$ cat src/rtl/vend_pkg.sv
// vend_pkg: shared controller state type, coin codes, coin unit and coin-code to value helper
package vend_pkg;

    typedef enum logic [1:0] {IDLE, DISPENSE, CHANGE} state_t;

    localparam logic [1:0] COIN5    = 2'b00;
    localparam logic [1:0] COIN10   = 2'b01;
    localparam logic [1:0] COIN20   = 2'b10;
    localparam logic [1:0] COIN_BAD = 2'b11;

    localparam int COIN_UNIT = 5;

    function automatic logic [5:0] coin_value(input logic [1:0] code);
        return code == COIN5 ? 6'd5 : code == COIN10 ? 6'd10 : code == COIN20 ? 6'd20 : 6'd0;
    endfunction

endpackage

$ cat src/rtl/vend_payout.sv
// vend_payout: hopper handshake that pays out the loaded credit one 5 tk coin per ack
// Ports: clock, reset (sync, active-high); start/load capture the amount to refund;
//        hopper_req/hopper_ack handshake; remain is the unpaid amount; done marks the last ack.
module vend_payout
    import vend_pkg::*;
#(
    parameter int CREDIT_W = 8
) (
    input  logic                clock,
    input  logic                reset,
    input  logic                start,
    input  logic [CREDIT_W-1:0] load,
    input  logic                hopper_ack,
    output logic                hopper_req,
    output logic [CREDIT_W-1:0] remain,
    output logic                done
);

    assign done = hopper_req && hopper_ack && remain == CREDIT_W'(COIN_UNIT);

    always_ff @(posedge clock)
        if (reset) begin
            hopper_req <= 1'b0;
            remain     <= '0;
        end else if (start) begin
            hopper_req <= 1'b1;
            remain     <= load;
        end else if (hopper_req && hopper_ack) begin
            hopper_req <= !done;
            remain     <= remain - CREDIT_W'(COIN_UNIT);
        end

endmodule

$ cat src/rtl/vend_sequencer.sv
// vend_sequencer: vending controller accumulating credit, arbitrating selections, sequencing dispense then change
// Ports: clock, reset (sync, active-high); coin_valid/coin_code, sel_valid/sel_id, cancel from the front end;
//        disp_req/disp_id/disp_ack to the motor; hopper_req/hopper_ack to the change hopper;
//        credit, busy, coin_reject and insufficient as registered status.
// Optional macro AUTO_REFUND_EN: refunds all credit after TIMEOUT_CYC idle cycles.
module vend_sequencer
    import vend_pkg::*;
#(
    parameter int PRICE0      = 15,
    parameter int PRICE1      = 20,
    parameter int PRICE2      = 25,
    parameter int PRICE3      = 40,
    parameter int CREDIT_W    = 8,
    parameter int MAX_CREDIT  = 100,
    parameter int TIMEOUT_CYC = 1000
) (
    input  logic                clock,
    input  logic                reset,
    input  logic                coin_valid,
    input  logic [1:0]          coin_code,
    input  logic                sel_valid,
    input  logic [1:0]          sel_id,
    input  logic                cancel,
    input  logic                disp_ack,
    input  logic                hopper_ack,
    output logic                disp_req,
    output logic [1:0]          disp_id,
    output logic                hopper_req,
    output logic [CREDIT_W-1:0] credit,
    output logic                busy,
    output logic                coin_reject,
    output logic                insufficient
);

    if (PRICE0 % 5 != 0 || PRICE1 % 5 != 0 || PRICE2 % 5 != 0 || PRICE3 % 5 != 0 ||
        MAX_CREDIT >= (1 << CREDIT_W) || TIMEOUT_CYC < 1) begin : g_bad_cfg
        $fatal(1, "vend_sequencer: prices must be multiples of 5 and MAX_CREDIT must fit CREDIT_W");
    end

    function automatic logic [CREDIT_W-1:0] price_of(input logic [1:0] id);
        return id == 2'd0 ? CREDIT_W'(PRICE0) : id == 2'd1 ? CREDIT_W'(PRICE1) :
               id == 2'd2 ? CREDIT_W'(PRICE2) : CREDIT_W'(PRICE3);
    endfunction

    state_t              state, next_state;
    logic [CREDIT_W-1:0] credit_q, next_credit, price, remain;
    logic [CREDIT_W:0]   coin_sum;
    logic [1:0]          next_disp_id;
    logic                coin_ok, next_reject, next_insufficient, start, done, timeout;

`ifdef AUTO_REFUND_EN
    localparam int CNT_W = $clog2(TIMEOUT_CYC + 1);
    logic [CNT_W-1:0] idle_cnt;
    logic             idle_wait;
    assign idle_wait = state == IDLE && credit_q != '0 && !(coin_valid || sel_valid || cancel);
    assign timeout   = idle_wait && idle_cnt == CNT_W'(TIMEOUT_CYC - 1);
    always_ff @(posedge clock)
        if (reset)
            idle_cnt <= '0;
        else
            idle_cnt <= idle_wait && !timeout ? idle_cnt + CNT_W'(1) : '0;
`else
    assign timeout = 1'b0;
`endif

    // While paying out, the payout block owns the live credit value.
    assign credit = state == CHANGE ? remain : credit_q;

    always_comb begin
        coin_sum          = {1'b0, credit_q} + (CREDIT_W+1)'(coin_value(coin_code));
        coin_ok           = coin_code != COIN_BAD && coin_sum <= (CREDIT_W+1)'(MAX_CREDIT);
        price             = price_of(sel_id);
        next_state        = state;
        next_credit       = credit_q;
        next_disp_id      = disp_id;
        next_insufficient = 1'b0;
        case (state)
            IDLE:
                if (cancel)
                    next_state = credit_q != '0 ? CHANGE : IDLE;
                else if (sel_valid && credit_q >= price) begin
                    next_credit  = credit_q - price;
                    next_disp_id = sel_id;
                    next_state   = DISPENSE;
                end else if (sel_valid)
                    next_insufficient = 1'b1;
                else if (coin_valid && coin_ok)
                    next_credit = coin_sum[CREDIT_W-1:0];
                else if (timeout)
                    next_state = CHANGE;
            DISPENSE:
                if (disp_ack)
                    next_state = credit_q != '0 ? CHANGE : IDLE;
            CHANGE: begin
                next_credit = '0;
                if (done)
                    next_state = IDLE;
            end
            default: next_state = IDLE;
        endcase
        // Any coin not credited this cycle goes back to the customer.
        next_reject = coin_valid && (state != IDLE || cancel || sel_valid || !coin_ok);
        start       = state != CHANGE && next_state == CHANGE;
    end

    always_ff @(posedge clock)
        if (reset) begin
            state        <= IDLE;
            credit_q     <= '0;
            disp_id      <= '0;
            disp_req     <= 1'b0;
            busy         <= 1'b0;
            coin_reject  <= 1'b0;
            insufficient <= 1'b0;
        end else begin
            state        <= next_state;
            credit_q     <= next_credit;
            disp_id      <= next_disp_id;
            disp_req     <= next_state == DISPENSE;
            busy         <= next_state != IDLE;
            coin_reject  <= next_reject;
            insufficient <= next_insufficient;
        end

    vend_payout #(.CREDIT_W(CREDIT_W)) payout (
        .clock      (clock),
        .reset      (reset),
        .start      (start),
        .load       (next_credit),
        .hopper_ack (hopper_ack),
        .hopper_req (hopper_req),
        .remain     (remain),
        .done       (done)
    );

endmodule

$ cat config.mk
export PLATFORM = asap7
export DESIGN_NAME = vend_sequencer
export DESIGN_NICKNAME = d
export VERILOG_FILES = /design/src/rtl/vend_pkg.sv /design/src/rtl/vend_payout.sv /design/src/rtl/vend_sequencer.sv
export SDC_FILE = /design/constraint.sdc
export NUM_CORES = 1
export LEC_CHECK = 0
export ABC_AREA = 1
export BUFFER_PORTS_ARGS = -buffer_cell BUFx3_ASAP7_75t_R
export CAP_MARGIN = 30
export CORE_ASPECT_RATIO = 0.9
export CORE_MARGIN = 1.5
export CORE_UTILIZATION = 55
export CORNER = TC
export CTS_CLUSTER_DIAMETER = 40
export DETAILED_ROUTE_END_ITERATION = 10
export PLACE_DENSITY = 0.85
export SLEW_MARGIN = 20
export SYNTH_ARGS = -nofsm -noshare
export SYNTH_HDL_FRONTEND = slang
export SYNTH_SLANG_ARGS = --single-unit
$ cat constraint.sdc
# times in ps, capacitances in fF
create_clock -name clock -period 760 [get_ports clock]
set_clock_uncertainty 5 [all_clocks]
set_input_delay 76 -clock clock [delete_from_list [all_inputs] [get_ports clock]]
set_output_delay 76 -clock clock [all_outputs]
set_load 3 [all_outputs]
==> results of run 1 <==
power by group:
part	switching (uW)	internal, uW	leakage, uW	total, uW
registers	10.1	48.1	0.00537	58.2
logic	53.3	46.2	0.0257	99.5
clock network	10.3	4.15	0.000205	14.4
total	73.7	98.4	0.0312	172
sequential cells by signal, summed over array words and instances, names as in the netlist:
register / cells
credit_q: 8
insufficient: 1
state: 2
disp_id: 2
payout.hopper_req: 1
payout.remain: 8
busy: 1
coin_reject: 1
worst max-delay path, cell delays in order (launching register included):
cell and delay (ps):
DFFHQNx1_ASAP7_75t_R 88, INVx1_ASAP7_75t_R 42, NOR2x1_ASAP7_75t_R 28, FAx1_ASAP7_75t_R 26, INVx1_ASAP7_75t_R 23, AO21x1_ASAP7_75t_R 26, AO21x1_ASAP7_75t_R 22, OA21x2_ASAP7_75t_R 27
NOR2x1_ASAP7_75t_R 13, OAI21x1_ASAP7_75t_R 20, AO21x1_ASAP7_75t_R 35, NAND2x1_ASAP7_75t_R 26, INVx1_ASAP7_75t_R 23, OA21x2_ASAP7_75t_R 24, AOI21x1_ASAP7_75t_R 13, OAI21x1_ASAP7_75t_R 13
OAI21x1_ASAP7_75t_R 17
cell families after synthesis:
family,after synthesis,share of synthesized area (%)
simple gates,111,29.7
fa+ha+maj,2,1.17
compound gates,94,28.7
flops,24,20.1
buf+inv,71,11.6
xor+xnor,19,8.82
layout make-up:
cell class	instances	area [um2]	share of cell area, %
tap	54	1.57	4.22
timing repair buffer	25	2.19	5.86
inverter	54	2.48	6.65
clock buffer	3	0.219	0.586
multi-input combinational	226	23.8	63.9
sequential	24	7.00	18.8
metal layers:
layer / track usage, % / routed length (um) / vias up / part of all wire (%)
M7: 0 / 0 / - / 0
M4: 2.81 / 85 / 17 / 13
M6: 0 / 0 / 0 / 0
M5: 0.554 / 8 / 0 / 1.2
M2: 17.8 / 264 / 1378 / 40
M3: 12.8 / 303 / 192 / 46
M1: - / - / 1044 / -
worst max path at each step:
stage                             endpoint  slack (ps)
after global placement    payout.remain[0]         294
final                     payout.remain[3]         276
after CTS                 payout.remain[3]         280
after global routing      payout.remain[3]         259
after detailed placement  payout.remain[0]         284
after floorplan           payout.remain[0]         328
Yosys cell counts:
cell	number
NOR2x1_ASAP7_75t_R	38
FAx1_ASAP7_75t_R	2
BUFx2_ASAP7_75t_R	9
AO21x1_ASAP7_75t_R	28
OA21x2_ASAP7_75t_R	16
NAND3x1_ASAP7_75t_R	4
OR3x1_ASAP7_75t_R	8
NAND2x2_ASAP7_75t_R	1
XOR2x2_ASAP7_75t_R	13
BUFx6f_ASAP7_75t_R	3
INVx2_ASAP7_75t_R	5
AND3x1_ASAP7_75t_R	7
AND4x1_ASAP7_75t_R	2
NOR3x1_ASAP7_75t_R	1
AO32x1_ASAP7_75t_R	1
BUFx3_ASAP7_75t_R	4
DFFHQNx1_ASAP7_75t_R	24
BUFx4f_ASAP7_75t_R	1
XNOR2x2_ASAP7_75t_R	4
OAI21x1_ASAP7_75t_R	19
NOR2x2_ASAP7_75t_R	2
XOR2x1_ASAP7_75t_R	2
INVx4_ASAP7_75t_R	1
NAND2x1_ASAP7_75t_R	35
AOI22x1_ASAP7_75t_R	1
AOI21x1_ASAP7_75t_R	20
AOI211x1_ASAP7_75t_R	1
AND3x2_ASAP7_75t_R	1
INVx1_ASAP7_75t_R	48
AND5x1_ASAP7_75t_R	2
AND2x2_ASAP7_75t_R	10
OA211x2_ASAP7_75t_R	8
layout by cell type (no fill, tap or decap), types with 13 or more instances in the layout:
cell	instances
AO21x1_ASAP7_75t_R	28
AOI21x1_ASAP7_75t_R	20
BUFx3_ASAP7_75t_R	25
DFFHQNx1_ASAP7_75t_R	24
INVx1_ASAP7_75t_R	48
NAND2x1_ASAP7_75t_R	35
NOR2x1_ASAP7_75t_R	38
OA21x2_ASAP7_75t_R	16
OAI21x1_ASAP7_75t_R	19
XOR2x2_ASAP7_75t_R	13
through the flow:
stage	worst slack [ps]	total power [uW]	instance area, um2	instances	util, %
global placement	294	158	37.1	383	60.8
finish	276	172	37.3	386	61.1
global route	259	178	37.3	386	61.1
CTS	280	172	37.3	386	61.1
floorplan	328	147	34.9	321	-
detailed placement	284	159	37.1	383	60.8
==> results.md, run 1 <==
- Skew-Pair Late Insertion Delay: roughly 48 ps
- Final net count: 347
- Horiz. Die Dim: around 11 um
- Number of gates resized after cts: 0
- Number of buffers added on ports: 25
- Mapped Nets: around 330
- Depth of the worst register-to-register path: 16
- Crit end category: register
- Antenna-violating nets left: 0
- Launch point of the worst hold path: reset
- Floorplan Core Area: just over 60 um2
- Hold Slack: about 38 ps
- Number of synthesis warnings: 1
- Run status: complete, no violations
- Count of buffers added by post-CTS timing repair for setup: 0
- Final clock period utilization by the worst path: 63.7%
- Worst hold path cell count: 2
- Starting Density: a little under three fifths
- Synth area leader: DFFHQNx1_ASAP7_75t_R
- Total of hold buffers inserted after clock tree synthesis: 0
- Via count: between 2k and 3k
- Final routed wirelength across all metal layers: between 600 and 700 um
- Global route total overflow: 0
- Clock transition at the registers of the reported paths: about 37 ps
- Height of the die: about 11 um
- Syn Inst Count: between 300 and 400
- Worst reg2reg endpoint: payout.remain[3]
- Number of buffers added by the clock tree synthesis step: 3
- Transition at the pin with the smallest max-transition slack: between 150 and 200 ps
- Setup TNS after final layout: 0 ps
- Worst vdd rail ir drop: approximately 1.5 mV
- Final count of negative-setup-slack endpoints: 0
- Unrepaired setup endpoints after global routing: false
- Antenna Diode Count: 0
- Post-synth design cell area: between 30 and 40 um2
- First drt pass iteration count: 4
- Cell types with the largest area share after synthesis: DFFHQNx1_ASAP7_75t_R (20%), NOR2x1_ASAP7_75t_R (9.5%), NAND2x1_ASAP7_75t_R (8.8%)
- Final number of hold-violating endpoints: 0
- Required time of the critical path: approximately 800 ps
- Vias per cell: 6.82
- Upper clock frequency limit: between 2000 and 2500 MHz
- Final HPWL from detailed placement: around 530 um
- Routed WL per cell: ~1.7 um
- WHS Endpoint: busy
- Count of clock tree sinks: 24
- Global placement routability congestion: approximately 0.57
- Area of the die: between 100 and 150 um2
- Worst R2R Start: credit_q[0]
- Yosys cell types: 32
- Type of the setup path with the least slack: register to register
- Max-cap viol count: 0
- Power per Cell Area: 4610 nW/um2
- Worst hold path type: input port to register
- Number of global-route vias before repair: approximately 2.4k
- Share of the synthesized area in the top cell type: ~20%
- Clock root buffer: BUFx2_ASAP7_75t_R
- Clock period minus final worst setup slack: approximately 480 ps
- Share of post-route cells with drive strength above 1: 26.8%
- Maximum number of pins on one net before global-route repair: 18
- Max transition margin: between 50% and 60%
- Iteration-0 DRC Markers: 62
- Standard-cell rows: 27
- Crit Path Max Fanout: 8
- Number of fillers in the final layout: approximately 340
- Max-slew violation count: 0
- Average cell area after synthesis: around 0.11 um2
- Share of the yosys chip area belonging to registers: around 20%
- Area Growth Syn to Fin: 6.94%
- Setup slack on the worst flop-to-flop path: approximately 280 ps
- Synthesis-stage register bit count: 24
- First-pass GRT wire length: 1110 um
- Total global-route track usage: between 6 and 7%
- Start point of the critical path: credit_q[0]
- Maximum level of the CTS H-tree: 1
- DRC: 0
- Type of element launching the critical path: register
- Maximum buffer depth of the clock tree: 2
- Data arrival, critical path: about 500 ps
- Clock tree from TritonCTS: done
- Number of primary I/O pins: 26
- Static power due to leakage: 0.0312 uW
(Power assumes the default switching activity.)
==> run 2, diff against run 1 <==
==> constraint.sdc (replaced) <==
# times in ps, capacitances in fF
create_clock -name clock -period 452 [get_ports clock]
set_clock_uncertainty 5 [all_clocks]
set_input_delay 45.2 -clock clock [delete_from_list [all_inputs] [get_ports clock]]
set_output_delay 45.2 -clock clock [all_outputs]
set_load 3 [all_outputs]
==> results.md, run 2 (synthesis gave the netlist of run 1 again) <==
- Final number of hold-violating endpoints: 0 (unchanged)
- Type of the setup path with the least slack: register to register
- Starting Density: 57.2% (unchanged)
- Final HPWL from detailed placement: 574 um (+8.4%)
- Max-cap viol count: 0 (unchanged)
- Count of clock tree sinks: 24 (unchanged)
- Global placement routability congestion: 0.541 (-4.6%)
- Setup TNS after final layout: 0 ps (unchanged)
- DRC: 0 (unchanged)
- Total of hold buffers inserted after clock tree synthesis: 0 (unchanged)
- Finished Cell Area: 37.9 um2 (+1.7%)
- Floorplan Core Area: 61.0 um2 (unchanged)
- Most common library cell in the layout ignoring fill and taps: INVx1_ASAP7_75t_R
- Final clock period utilization by the worst path: 95.2% (+32 points)
- Cell area after placement: 37.6 um2 (+1.4%)
- Commonest non-fill, non-tap cells in the layout: INVx1_ASAP7_75t_R (48), NOR2x1_ASAP7_75t_R (38), NAND2x1_ASAP7_75t_R (35), BUFx3_ASAP7_75t_R (31), AO21x1_ASAP7_75t_R (28)
- Max-slew violation count: 0 (unchanged)
- Horiz. Die Dim: 11.4 um (unchanged)
- Crit end category: register
- Run status: complete, no violations
- First drt pass iteration count: 4 (unchanged)
- Skew-Pair Late Insertion Delay: 51 ps (+3 ps)
- Clock tree from TritonCTS: done
- Total global-route track usage: 7.35% (+0.35 points)
- Global route total overflow: 0 (unchanged)
- Standard-cell rows: 27 (unchanged)
- Final count of negative-setup-slack endpoints: 0 (unchanged)
- Number of buffers added on ports: 25 (unchanged)
- Number of fillers in the final layout: 339 (+0.89%)
- Worst vdd rail ir drop: 1.96 mV (+29%)
- Number of buffers added by the clock tree synthesis step: 3 (unchanged)
- Power per Cell Area: 7920 nW/um2 (+72%)
- Vias per cell: 6.80 (-0.21%)
- Maximum number of pins on one net before global-route repair: 18 (unchanged)
- Unrepaired setup endpoints after global routing: false
- Max transition margin: 54.9% (+2.5 points)
- Number of global-route vias before repair: 2455 (+4.3%)
- Share of post-route cells with drive strength above 1: 28.3% (+1.5 points)
- Number of gates resized after cts: 0 (unchanged)
- Required time of the critical path: 484 ps (-307 ps)
- Static power due to leakage: 0.0323 uW (+3.5%)
- Worst hold path type: input port to register
- Count of buffers added by post-CTS timing repair for setup: 0 (unchanged)
- Clock transition at the registers of the reported paths: 43 ps (+6 ps)
- Clock root buffer: BUFx2_ASAP7_75t_R
- Antenna-violating nets left: 0 (unchanged)
- Upper clock frequency limit: 2320 MHz (+13%)
- Via count: 2673 (+1.6%)
- Biggest registers after layout: credit_q: 8 flops, payout.remain: 8 flops
- Type of element launching the critical path: register
- Number of primary I/O pins: 26 (unchanged)
- Final net count: 353 (+1.7%)
- Final core utilization: 62.2% (+1.1 points)
- Maximum buffer depth of the clock tree: 2 (unchanged)
- Overall power after layout: 300 uW (+75%)
- Area of the die: 120 um2 (unchanged)
- Data arrival, critical path: 462 ps (-53 ps)
- Final routed wirelength across all metal layers: 707 um (+6.8%)
- Clock period minus final worst setup slack: 430 ps (-53.8 ps)
- Maximum level of the CTS H-tree: 1 (unchanged)
- First-pass GRT wire length: 1150 um (+3.7%)
- Antenna Diode Count: 0 (unchanged)
- Area Growth Syn to Fin: 8.78%
- Crit Path Max Fanout: 6 (-2)
- Transition at the pin with the smallest max-transition slack: 144 ps (-7.90 ps)
- Iteration-0 DRC Markers: 67 (+8.1%)
- Height of the die: 10.6 um (unchanged)
- Routed WL per cell: 1.80 um (+4.9%)
==> run 2: cell type report <==
class / count / area, um2 / area share (%)
inverters: 54 / 2.48 / 6.53
repair buffers: 31 / 2.71 / 7.15
well taps: 54 / 1.57 / 4.15
multi-input cells: 226 / 23.8 / 62.8
clock buffers: 4 / 0.335 / 0.884
flip-flops and latches: 24 / 7.00 / 18.4
==> run 2: metal layers <==
layer / track usage, % / wire [um] / vias to the layer above
M1: - / - / 1056
M2: 18.0 / 269 / 1442
M3: 14.2 / 339 / 156
M4: 2.40 / 86 / 19
M5: 0.970 / 12 / 0
M6: 0 / 0 / 0
M7: 0 / 0 / -
==> run 2: through the flow <==
step / cells / worst slack, ps / hold slack (ps)
floorplan: 321 / 24.4 / 43.0
global placement: 389 / 33.9 / 65.0
detailed placement: 389 / 29.0 / 65.0
CTS: 393 / 23.7 / 2.75
global route: 393 / 4.32 / 1.62
finish: 393 / 21.6 / 2.07
==> run 2: path summary, 6_finish.rpt <==
| path | startpoint | to | slack, ps | depth (start not counted) |
|---|---|---|---|---|
| min | reset | busy | 2 | 2 |
| max reg2reg | credit_q[4] | payout.remain[2] | 22 | 15 |
| max | credit_q[4] | payout.remain[2] | 22 | 15 |
| min reg2reg | payout.hopper_req | payout.hopper_req | 73 | 2 |
==> run 2: critical path, cell delays in order (launching register included) <==
cell                  delay [ps]
DFFHQNx1_ASAP7_75t_R          88
INVx2_ASAP7_75t_R             36
AND3x2_ASAP7_75t_R            43
NOR2x2_ASAP7_75t_R            15
NAND2x1_ASAP7_75t_R           14
OAI21x1_ASAP7_75t_R           15
XOR2x2_ASAP7_75t_R            32
NOR2x1_ASAP7_75t_R            13
AOI21x1_ASAP7_75t_R           20
NAND2x2_ASAP7_75t_R           25
NOR2x2_ASAP7_75t_R            24
NAND2x1_ASAP7_75t_R           18
AOI21x1_ASAP7_75t_R           13
OAI21x1_ASAP7_75t_R           16
NAND2x1_ASAP7_75t_R           16
OAI21x1_ASAP7_75t_R           16
==> run 2: power breakdown <==
group | switching, uW | internal [uW]
logic | 94.5 | 80.3
registers | 14.0 | 80.8
clock network | 19.9 | 10.9
==> run 3, diff against run 2 <==
--- a/config.mk
+++ b/config.mk
@@ -14,7 +14,7 @@
 export CORNER = TC
 export CTS_CLUSTER_DIAMETER = 40
 export DETAILED_ROUTE_END_ITERATION = 10
-export PLACE_DENSITY = 0.85
+export PLACE_DENSITY = 0.82
 export SLEW_MARGIN = 20
 export SYNTH_ARGS = -nofsm -noshare
 export SYNTH_HDL_FRONTEND = slang
==> results.md, run 3 (synthesis gave the netlist of run 1 again) <==
- Horiz. Die Dim: 11.4 um (unchanged)
- Worst vdd rail ir drop: 2.02 mV (+3.0%)
- Worst reg2reg endpoint: payout.remain[3]
- Max-slew violation count: 0 (unchanged)
- Setup slack on the worst flop-to-flop path: 22 ps (about the same)
- Highest cell delay on the worst timing path: 61 ps (-27 ps)
- Skew-Pair Late Insertion Delay: 49 ps (-2 ps)
- Number of global-route vias before repair: 2430 (-1.0%)
- DRC: 0 (unchanged)
- Setup TNS after final layout: 0 ps (unchanged)
- Cell area after placement: 37.6 um2 (unchanged)
- Type of element launching the critical path: register
- Clock transition at the registers of the reported paths: 40 ps (-3 ps)
- Power per Cell Area: 7880 nW/um2 (-0.48%)
- Amount of wire on M3 after detailed routing: 328 um (-3.2%)
- Number of buffers added on ports: 25 (unchanged)
- Critical-path top delay cell: DFFHQNx1_ASAP7_75t_R
- Most common library cell in the layout ignoring fill and taps: INVx1_ASAP7_75t_R
- Commonest non-fill, non-tap cells in the layout: INVx1_ASAP7_75t_R (48), NOR2x1_ASAP7_75t_R (38), NAND2x1_ASAP7_75t_R (35), BUFx3_ASAP7_75t_R (31), AO21x1_ASAP7_75t_R (28)
- WHS Endpoint: busy
- Worst hold path cell count: 2 (unchanged)
- Vias per cell: 6.81 (+0.11%)
- Data arrival, critical path: 459 ps (-3 ps)
- Maximum buffer depth of the clock tree: 2 (unchanged)
- Final routed wirelength across all metal layers: 694 um (-1.8%)
- Max-cap viol count: 0 (unchanged)
- Required time of the critical path: 482 ps (-2 ps)
- Final net count: 353 (unchanged)
- Area of the die: 120 um2 (unchanged)
- Transition at the pin with the smallest max-transition slack: 150 ps (+5.79 ps)
- Reg area: 7.00 um2 (unchanged)
- Height of the die: 10.6 um (unchanged)
- Finished Cell Area: 37.9 um2 (unchanged)
- Floorplan Core Area: 61.0 um2 (unchanged)
- Maximum level of the CTS H-tree: 1 (unchanged)
- Clock period minus final worst setup slack: 430 ps (-0.716 ps)
- M4 routed wirelength: 84 um (-2.3%)
- Number of buffers added by the clock tree synthesis step: 3 (unchanged)
- Count of buffers added by post-CTS timing repair for setup: 0 (unchanged)
- Depth of the worst register-to-register path: 16 (+1)
- Antenna-violating nets left: 0 (unchanged)
- Global placement routability congestion: 0.554 (+2.5%)
- Routed WL per cell: 1.77 um (-1.8%)
- Clock tree from TritonCTS: done
- Wire length on M2: 272 um (+1.1%)
- Crit end category: register
- Final clock period utilization by the worst path: 95.1% (-0.16 points)
- First drt pass iteration count: 3 (-1)
- Static power due to leakage: 0.0323 uW (unchanged)
- Crit Path Max Fanout: 4 (-2)
- Worst R2R Start: credit_q[0]
- Critical path, cell by cell: INVx1, NOR2x1, FAx1, INVx1, AO21x1, AO21x1, OA21x2, NOR2x1, OAI21x1, AO21x1, NAND2x1, INVx1, OA21x2, AOI21x1, OAI21x1, OAI21x1
- Share of post-route cells with drive strength above 1: 28.3% (unchanged)
- Standard-cell rows: 27 (unchanged)
- Via count: 2676 (+0.11%)
- Iteration-0 DRC Markers: 39 (-42%)
- Clock root buffer: BUFx2_ASAP7_75t_R
- Global route total overflow: 0 (unchanged)
- Count of clock tree sinks: 24 (unchanged)
- Type of the setup path with the least slack: register to register
- Worst slack after detailed placement: 30.2 ps (+1.18 ps)
- Upper clock frequency limit: 2330 MHz (+0.17%)
- Total global-route track usage: 7.34% (about the same)
- Number of primary I/O pins: 26 (unchanged)
- Number of fillers in the final layout: 338 (-0.29%)
- Starting Density: 57.2% (unchanged)
- Antenna Diode Count: 0 (unchanged)
- Run status: complete, no violations
- Maximum number of pins on one net before global-route repair: 18 (unchanged)
- Biggest registers after layout: credit_q: 8 flops, payout.remain: 8 flops
- Unrepaired setup endpoints after global routing: false
- Area Growth Syn to Fin: 8.78% (unchanged)
- Launch point of the worst hold path: reset
- Number of gates resized after cts: 0 (unchanged)
- Area occupied by multi-input gates: 23.8 um2 (unchanged)
- Total of hold buffers inserted after clock tree synthesis: 0 (unchanged)
- Final number of hold-violating endpoints: 0 (unchanged)
- Final count of negative-setup-slack endpoints: 0 (unchanged)
- Final core utilization: 62.2% (unchanged)
- First-pass GRT wire length: 1150 um (unchanged)
- Post-layout worst setup margin: 22.3 ps (+0.716 ps)
- Final HPWL from detailed placement: 567 um (-1.1%)
- Max transition margin: 53.1% (-1.8 points)
- Worst hold path type: input port to register
[run 3: cell counts in the layout (fill, tap and decap cells not counted)]
No cell type changed its count.
[run 3: per-stage QoR]
step	total power [uW]	hold slack, ps	cells
global route	309	4.73	393
detailed placement	271	65.8	389
floorplan	247	43.0	321
global placement	270	64.6	389
CTS	299	5.19	393
finish	299	5.12	393
[run 3: worst max-delay path by stage]
stage	start	endpoint	depth (start not counted)
3_5_place_dp	sel_id[0]	payout.remain[3]	16
5_1_grt	credit_q[0]	payout.remain[3]	16
2_1_floorplan	credit_q[0]	payout.remain[0]	17
3_3_place_gp	sel_id[0]	payout.remain[0]	16
4_1_cts	credit_q[0]	payout.remain[3]	16
6_report	credit_q[0]	payout.remain[3]	16
[run 3: worst max-delay path, delay by kind of cell, from the launching register on]
kind	cells	cell delay, ps
adders and majority gates	1	25
buffers and inverters	3	65
AOI/OAI and AO/OA	9	196
DFF	1	61
and+or+nand+nor	3	60
[run 3: where the power goes]
part / total [uW] / internal, uW / switching (uW)
clock: 29.5 / 10.9 / 18.6
combinational: 175 / 80.3 / 94.5
sequential: 94.5 / 80.8 / 13.8
[run 3: area by class of cell]
class                   count  area share [%]
inverters                  54            6.53
well taps                  54            4.15
clock buffers               4           0.884
multi-input cells         226            62.8
repair buffers             31            7.15
flip-flops and latches     24            18.4
[run 3: per-layer routing]
layer	global-route usage [%]	share of wire (%)	vias up
M6	0	0	0
M4	2.36	12	14
M1	-	-	1057
M7	0	0	-
M5	0.832	1.3	0
M2	18.2	39	1438
M3	14.0	47	167
